`config.mk`:
```
export PLATFORM = asap7
export DESIGN_NAME = panda_pulse_sched
export DESIGN_NICKNAME = d
export VERILOG_FILES = /design/src/rtl/panda_pulse_sched.sv
export SDC_FILE = /design/constraint.sdc
export NUM_CORES = 1
export LEC_CHECK = 0
export BUFFER_PORTS_ARGS = -buffer_cell BUFx2_ASAP7_75t_R
export CAP_MARGIN = 20
export CORE_MARGIN = 1.5
export CORE_UTILIZATION = 50
export CORNER = TC
export DETAILED_ROUTE_END_ITERATION = 12
export PLACE_DENSITY = 0.73
export SYNTH_ARGS = -nofsm -noshare
export SYNTH_HDL_FRONTEND = slang
export SYNTH_SLANG_ARGS = --single-unit
```
`constraint.sdc`:
```
# times in ps, capacitances in fF
create_clock -name clk_i -period 620 [get_ports clk_i]
set_clock_uncertainty 5 [all_clocks]
set_input_delay 0 -clock clk_i [delete_from_list [all_inputs] [get_ports clk_i]]
set_output_delay 0 -clock clk_i [all_outputs]
set_load 5 [all_outputs]
```
`src/rtl/panda_pulse_sched.sv`:
```
// panda_pulse_sched: sequences one pulse block through an armed pulse train.
// Loads DELAY/WIDTH when idle. Holds writes made during a train in shadow
// registers until the sequencer returns to idle. Issues COUNT single-cycle
// triggers PERIOD clocks apart, defers a due trigger while the block queue
// is too full, then waits for the block to drain. Flushes the block on
// ARM, on DISARM and on any block error.
// Ports:
//   clk_i, rst_i (sync, active-low)
//   ARM/DISARM/CFG_WR strobes; CFG_DELAY/CFG_WIDTH/PERIOD/COUNT config
//   queue_i/out_i/perr_i/overflow_i   pulse block status
//   inp_o/DELAY_o/WIDTH_o/FORCE_RST_o pulse block controls
//   ACTIVE/DONE/ERR_ABORT/TRIG_CNT/STATE status (all registered)
module panda_pulse_sched #(
    parameter int unsigned QUEUE_HI = 1000,
    parameter int unsigned QW       = 11
) (
    input  logic          clk_i,
    input  logic          rst_i,
    input  logic          ARM,
    input  logic          DISARM,
    input  logic          CFG_WR,
    input  logic [47:0]   CFG_DELAY,
    input  logic [47:0]   CFG_WIDTH,
    input  logic [31:0]   PERIOD,
    input  logic [31:0]   COUNT,
    input  logic [QW-1:0] queue_i,
    input  logic          out_i,
    input  logic          perr_i,
    input  logic          overflow_i,
    output logic          inp_o,
    output logic [47:0]   DELAY_o,
    output logic [47:0]   WIDTH_o,
    output logic          FORCE_RST_o,
    output logic          ACTIVE,
    output logic          DONE,
    output logic          ERR_ABORT,
    output logic [31:0]   TRIG_CNT,
    output logic [1:0]    STATE
);

    localparam int unsigned DW = 48;
    localparam int unsigned CW = 32;

    typedef enum logic [1:0] {
        ST_IDLE  = 2'd0,
        ST_FLUSH = 2'd1,
        ST_RUN   = 2'd2,
        ST_DRAIN = 2'd3
    } state_t;

    state_t        state_q, state_d;
    logic [CW-1:0] period_q, period_d;
    logic [CW-1:0] count_q, count_d;
    logic [CW-1:0] timer_q, timer_d;
    logic [CW-1:0] trig_cnt_q, trig_cnt_d;
    logic          inp_q, inp_d;
    logic          force_q, force_d;
    logic          done_q, done_d;
    logic          err_q, err_d;
    logic          active_q, active_d;
    logic [DW-1:0] delay_q, delay_d;
    logic [DW-1:0] width_q, width_d;
    logic [DW-1:0] sh_delay_q, sh_delay_d;
    logic [DW-1:0] sh_width_q, sh_width_d;
    logic          sh_pend_q, sh_pend_d;

    logic blk_err;
    logic throttle;

    assign blk_err  = perr_i | overflow_i;
    assign throttle = (queue_i >= QW'(QUEUE_HI));

    // Next-state, pacing and configuration shadowing
    always_comb begin
        state_d    = state_q;
        period_d   = period_q;
        count_d    = count_q;
        timer_d    = timer_q;
        trig_cnt_d = trig_cnt_q;
        inp_d      = 1'b0;
        force_d    = 1'b0;
        done_d     = 1'b0;
        err_d      = err_q;
        delay_d    = delay_q;
        width_d    = width_q;
        sh_delay_d = sh_delay_q;
        sh_width_d = sh_width_q;
        sh_pend_d  = sh_pend_q;

        // Applied values only change while idle; a direct write beats a pending shadow
        if (state_q == ST_IDLE) begin
            if (CFG_WR) begin
                delay_d   = CFG_DELAY;
                width_d   = CFG_WIDTH;
                sh_pend_d = 1'b0;
            end else if (sh_pend_q) begin
                delay_d   = sh_delay_q;
                width_d   = sh_width_q;
                sh_pend_d = 1'b0;
            end
        end else if (CFG_WR) begin
            sh_delay_d = CFG_DELAY;
            sh_width_d = CFG_WIDTH;
            sh_pend_d  = 1'b1;
        end

        case (state_q)
            ST_IDLE: begin
                if (ARM) begin
                    state_d    = ST_FLUSH;
                    trig_cnt_d = '0;
                    err_d      = 1'b0;
                    period_d   = (PERIOD < CW'(2)) ? CW'(2) : PERIOD;
                    count_d    = COUNT;
                    timer_d    = '0;
                end
            end
            ST_FLUSH: begin
                force_d = 1'b1;
                if (DISARM) begin
                    state_d = ST_IDLE;
                end else if (count_q == '0) begin
                    state_d = ST_IDLE;
                    done_d  = 1'b1;
                end else begin
                    state_d = ST_RUN;
                end
            end
            ST_RUN: begin
                if (DISARM) begin
                    force_d = 1'b1;
                    state_d = ST_IDLE;
                end else if (blk_err) begin
                    force_d = 1'b1;
                    err_d   = 1'b1;
                    state_d = ST_IDLE;
                end else if (timer_q == '0) begin
                    // Timer stays at zero while throttled so the trigger fires on release
                    if (!throttle) begin
                        inp_d      = 1'b1;
                        trig_cnt_d = trig_cnt_q + CW'(1);
                        timer_d    = period_q - CW'(1);
                        if (trig_cnt_q + CW'(1) >= count_q) begin
                            state_d = ST_DRAIN;
                        end
                    end
                end else begin
                    timer_d = timer_q - CW'(1);
                end
            end
            ST_DRAIN: begin
                if (DISARM) begin
                    force_d = 1'b1;
                    state_d = ST_IDLE;
                end else if (blk_err) begin
                    force_d = 1'b1;
                    err_d   = 1'b1;
                    state_d = ST_IDLE;
                end else if ((queue_i == '0) && !out_i) begin
                    done_d  = 1'b1;
                    state_d = ST_IDLE;
                end
            end
            default: state_d = ST_IDLE;
        endcase

        active_d = (state_d != ST_IDLE);
    end

    // State and output registers
    always_ff @(posedge clk_i) begin
        if (!rst_i) begin
            state_q    <= ST_IDLE;
            period_q   <= '0;
            count_q    <= '0;
            timer_q    <= '0;
            trig_cnt_q <= '0;
            inp_q      <= 1'b0;
            force_q    <= 1'b0;
            done_q     <= 1'b0;
            err_q      <= 1'b0;
            active_q   <= 1'b0;
            delay_q    <= '0;
            width_q    <= '0;
            sh_delay_q <= '0;
            sh_width_q <= '0;
            sh_pend_q  <= 1'b0;
        end else begin
            state_q    <= state_d;
            period_q   <= period_d;
            count_q    <= count_d;
            timer_q    <= timer_d;
            trig_cnt_q <= trig_cnt_d;
            inp_q      <= inp_d;
            force_q    <= force_d;
            done_q     <= done_d;
            err_q      <= err_d;
            active_q   <= active_d;
            delay_q    <= delay_d;
            width_q    <= width_d;
            sh_delay_q <= sh_delay_d;
            sh_width_q <= sh_width_d;
            sh_pend_q  <= sh_pend_d;
        end
    end

    assign inp_o       = inp_q;
    assign DELAY_o     = delay_q;
    assign WIDTH_o     = width_q;
    assign FORCE_RST_o = force_q;
    assign ACTIVE      = active_q;
    assign DONE        = done_q;
    assign ERR_ABORT   = err_q;
    assign TRIG_CNT    = trig_cnt_q;
    assign STATE       = state_q;

endmodule
```
== Word-level counts from Yosys, hierarchy flattened ==
Index checks and enable logic that the tools add are counted.
Widths: inputs -> output; s select.

* Word-level logic and storage cells: 98
* Bits in registers: 328
* Output and inout bits: 135
* Bits of input ports: 179

* Bitwise logic cells: 5
* Muxes and demuxes: 42
* Equality and inequality tests: 11
* Magnitude comparators: 3
* Reduce and logical (&&, ||, !) cells: 19
* Add/subtract/negate cells: 3

{| class="wikitable"
|+ Operators with widths
! cell !! number
|-
| $mux 32 || 10
|-
| $mux 48 || 4
|-
| $pmux 32 s2 || 2
|-
| $logic_not 32->1 || 2
|-
| $sub 32x1->32 const B || 2
|-
| $add 32x1->32 const B || 1
|-
| $ge 32x32->1 || 1
|-
| $lt 32x2->1 const B || 1
|-
| $mux 2 || 11
|-
| $ne 2x2->1 const B || 6
|-
| $ge 11x10->1 const B || 1
|-
| $logic_not 11->1 || 1
|-
| $mux 1 || 11
|-
| $pmux 2 s4 || 1
|-
| $reduce_bool 2->1 || 4
|-
| $pmux 1 s2 || 3
|-
| $reduce_and 2->1 || 3
|-
| $reduce_and 6->1 || 1
|-
| $reduce_and 5->1 || 1
|-
| $reduce_or 5->1 || 1
|-
| $eq 2x2->1 const B || 2
|-
| $not 1->1 || 4
|-
| $reduce_and 4->1 || 1
|-
| $reduce_or 2->1 || 2
|-
| 7 further kinds || 7
|}

== Depth between registers and ports, before layout ==
* Depth after elaboration: 9
* Gate-level depth with buffers: 14
* Depth with buffers taken out: 10

== Least setup slack after synthesis ==
OpenSTA, ideal clock, no wires.

* Path type: reg2reg
* From: register trig_cnt_q[1] (netlist: TRIG_CNT[1])
* To: register state_q[0] (netlist: STATE[0])
* Slack: 131.1 ps
* Setup time: 20.3 ps
* Cell stages (with the launch flop): 14
* Required time: 594.7 ps
* Clock period less this slack: 488.9 ps
* Buffers on the path: 3
* Arrival time: 463.6 ps
* Cells stage by stage: DFFHQNx1 OR5x1 BUFx6f OR5x1 BUFx6f OR3x1 BUFx6f OR4x1 XNOR2x1 XOR2x2 AND4x1 NAND2x1 OA211x2 NOR2x2

* Cells in the longest elaborated chain, start to end: 8

{| class="wikitable"
|+ Ends and longest elaborated chain
! item !! line !! RTL
|-
| start: declaration || 55 || <nowiki>logic [CW-1:0] trig_cnt_q, trig_cnt_d;</nowiki>
|-
| start signal: assignment || 193 || <nowiki>trig_cnt_q <= trig_cnt_d;</nowiki>
|-
| $add 32x1->32 || 143 || <nowiki>if (trig_cnt_q + CW'(1) >= count_q) begin</nowiki>
|-
| $ge 32x32->1 || 143 ||
|-
| $mux 2 || 143 ||
|-
| $mux 2 || 139 || <nowiki>if (!throttle) begin</nowiki>
|-
| $mux 2 || 137 || <nowiki>end else if (timer_q == '0) begin</nowiki>
|-
| $mux 2 || 133 || <nowiki>end else if (blk_err) begin</nowiki>
|-
| $mux 2 || 130 || <nowiki>if (DISARM) begin</nowiki>
|-
| $pmux 2 s4 || 107 || <nowiki>case (state_q)</nowiki>
|-
| end signal: assignment || 189 || <nowiki>state_q <= state_d;</nowiki>
|-
| end: declaration || 51 || <nowiki>state_t state_q, state_d;</nowiki>
|}

Every way passes these cells.
A chain may end at the register's enable or synchronous reset.

== Worst setup path in the final report ==
Same ends and word-level chain as after synthesis.

==> flow_summary.json <==
{
  "die_w_um": 25.35,
  "stdcell_count": 3090,
  "cts_setup_buffers": 0,
  "ant_nets": 0,
  "diodes": 0,
  "yosys-top-cells-count": "DFFHQNx1 (328), OA211x2 (275), NAND2x1 (256)",
  "power_frac_clock_pct": 31.9,
  "synth_top_cell_area_share_pct": 38.28,
  "p_per_area_nw_per_um2": 4777,
  "cp.required_ps": 697,
  "holdWs_ps": -0.6077,
  "grt_first_pass_wirelength_mm": 9.737,
  "ys_warn_count": 1,
  "tns_ps": 0,
  "power.switching_mw": 0.4493,
  "yosysMostFrequentCell": "DFFHQNx1",
  "grt_max_degree": 193,
  "clock-sinks": 328,
  "io_buffers": 313,
  "overflow": 0,
  "gp_congestion": 0.5803,
  "syn_area_sq_um": 249.9,
  "hp-class": "in2reg",
  "io_pins": 314,
  "synth_top_cell_by_area": "DFFHQNx1",
  "leakagePower_nw": 311.8,
  "gr-usage-all-layers_pct": 11.18,
  "ys_types": 37,
  "clockRootBuffer": "BUFx8",
  "failed_checks": "negative hold slack, max-slew violations",
  "synth_compound_area_share_pct": 25.85,
  "wl_per_cell_um": 2.254,
  "grt_pass1_vias": 19590,
  "die_h_um": 25.35,
  "avgSynthCellArea_sq_um": 0.1258,
  "critical_path_class": "reg2reg",
  "seq_area_frac_synth_pct": 38.28,
  "fin_area_sq_um": 330.8,
  "num_rows": 82,
  "synthXorXnorAreaFrac_pct": 2.836,
  "worst_setup_path_end_kind": "register",
  "yosys_register_bits": 328,
  "yosys.area_share.simple_pct": 25.00,
  "cts_buffers": 20,
  "start_util_pct": 50.61,
  "drc": 0,
  "finalCritPeriodShare_pct": 84.66,
  "setup_violations": 0,
  "p_int_mw": 1.131,
  "yosys-top-cells-area": "DFFHQNx1 (38%), OA211x2 (13%), NAND2x1 (9.0%)",
  "fmax_ghz": 1.905,
  "crit_fanout": 9,
  "drive_gt1_share_pct": 54.72,
  "finalNetCount": 3091,
  "maxSlewHeadroom_pct": -24.57,
  "core_sq_um": 493.8,
  "max-cap-violations": 0,
  "ctsResizeCount": 0,
  "slew_violations": 72,
  "via_per_inst": 7.343,
  "areaGrowthSynthToFinish_pct": 32.39,
  "syn_inst": 1987,
  "async_flop_share_pct": 0,
  "clk_pin_slew_ps": 17,
  "vdd_ir_drop_max_mv": 2.506,
  "placed_cells": 2325,
  "syn_nets": 2166,
  "dieArea_sq_um": 642.8,
  "clock_path_buffers": 3,
  "pwr-share-comb_pct": 23.3,
  "synth_comb_area_leader": "compound AO/OA/AOI/OAI gates",
  "hold_violations": 1,
  "p_sw_share_pct": 28.43,
  "pwr-share-seq_pct": 44.8,
  "synthAdderAreaFrac_pct": 0.3151,
  "tritoncts": "done",
  "first_pass_iters": 4,
  "drt-initial-drc-count": 612,
  "worst_pin_slew_ps": 398.6,
  "h-tree-depth": 1,
  "status": "complete, but fails checks",
  "placed_cell_area_sq_um": 267.7,
  "clk_latency_ps": 94,
  "critPathLaunchType": "register",
  "ys.flop_type": "DFFHQNx1",
  "routed_wl_mm": 6.965,
  "vias": 22690,
  "period_needed_ps": 524.9,
  "rsz0062_at_grt": "false",
  "place_hpwl_mm": 4.019,
  "cp.arrival_ps": 602
}
## logic make-up after synthesis
logic type / Yosys count
compound gates: 589
simple gates: 687
flops: 328
fa+ha+maj: 6
buf+inv: 333
xor+xnor: 44
## what timing repair did
item,4_1_cts,5_1_grt
endpoints found under the setup margin,0,0
endpoints found under the hold margin,266,266
hold buffers,475,251
## worst paths after layout
path / cells after the start / slack (ps) / from / end
setup reg to reg: 10 / 95 / TRIG_CNT[1]$_SDFFE_PN0P_ / STATE[0]$_SDFF_PN0_
hold / removal: 3 / -0.6 / rst_i / DELAY_o[7]$_SDFFE_PN0P_
hold reg to reg: 2 / 70 / timer_q[9]$_SDFFE_PN0P_ / timer_q[9]$_SDFFE_PN0P_
setup / recovery: 10 / 95 / TRIG_CNT[1]$_SDFFE_PN0P_ / STATE[0]$_SDFF_PN0_
## area by class of cell
cell class	instances	area, sq um
Fill cell	2154	163.0
Multi-Input combinational cell	1326	134.9
Sequential cell	328	95.64
Timing Repair Buffer	1055	78.69
Inverter	181	7.917
Clock buffer	26	7.348
Tap cell	164	4.782
Clock inverter	10	1.502
## cell usage in the layout (no fill, tap or decap), types with 4 or more instances in the layout
cell      instances
AND2x2           47
AND3x1           68
AND4x1           36
AND5x1            7
AO21x1          134
AO221x1           5
AO22x1            5
AO32x1           10
AOI21x1          15
BUFx10            7
BUFx16f          17
BUFx2          1037
BUFx24            4
BUFx3             9
DFFHQNx1        328
INVx1           181
MAJx2             6
NAND2x1         256
NAND3x1           5
NOR2x1          159
NOR3x1            7
OA211x2         275
OA21x2          100
OAI21x1          23
OAI22x1           9
OR2x2            32
OR3x1            31
OR4x1            28
OR5x1            10
XNOR2x2          30
XOR2x2           12
## stage by stage
stage	utilization (%)	worst slack, ps	total power [mW]
2_1_floorplan	-	131.1	0.9436
3_3_place_gp	54.22	96.60	1.000
3_5_place_dp	54.22	94.27	1.003
4_1_cts	63.02	99.69	1.543
5_1_grt	67.00	86.17	1.613
6_report	67.00	95.14	1.580
## power groups by stage
stage,clock [mW],sequential (mW),combinational (mW)
detailed placement,0,0.727,0.276
finish,0.505,0.708,0.368
floorplan,0,0.722,0.222
global route,0.524,0.708,0.380
global placement,0,0.727,0.274
CTS,0.507,0.707,0.329
## per-layer routing
layer | part of all wire, % | vias to the layer above | global-route usage, % | wire [um]
M7 | 0 | - | 0 | 0
M2 | 35 | 12070 | 25.67 | 2439
M4 | 12 | 209 | 3.911 | 862
M3 | 50 | 1703 | 22.70 | 3455
M5 | 3.0 | 0 | 2.071 | 208
M1 | - | 8709 | - | -
M6 | 0 | 0 | 0 | 0
## sequential cells by signal, summed over array words and instances (netlist names)
name	count
DELAY_o	48
WIDTH_o	48
sh_delay_q	48
sh_width_q	48
TRIG_CNT	32
count_q	32
period_q	32
timer_q	32
STATE	2
ACTIVE	1
DONE	1
ERR_ABORT	1
FORCE_RST_o	1
inp_o	1
sh_pend_q	1
## worst max-delay path, cell delays in order (launching register included)
cell	delay, ps
DFFHQNx1	76
OR5x1	80
OR5x1	84
OR3x1	60
OR4x1	49
XNOR2x1	31
XOR2x2	42
AND4x1	31
NAND2x1	9
OA211x2	34
NOR2x2	11
Note: power is estimated with default switching activity, not from simulation.
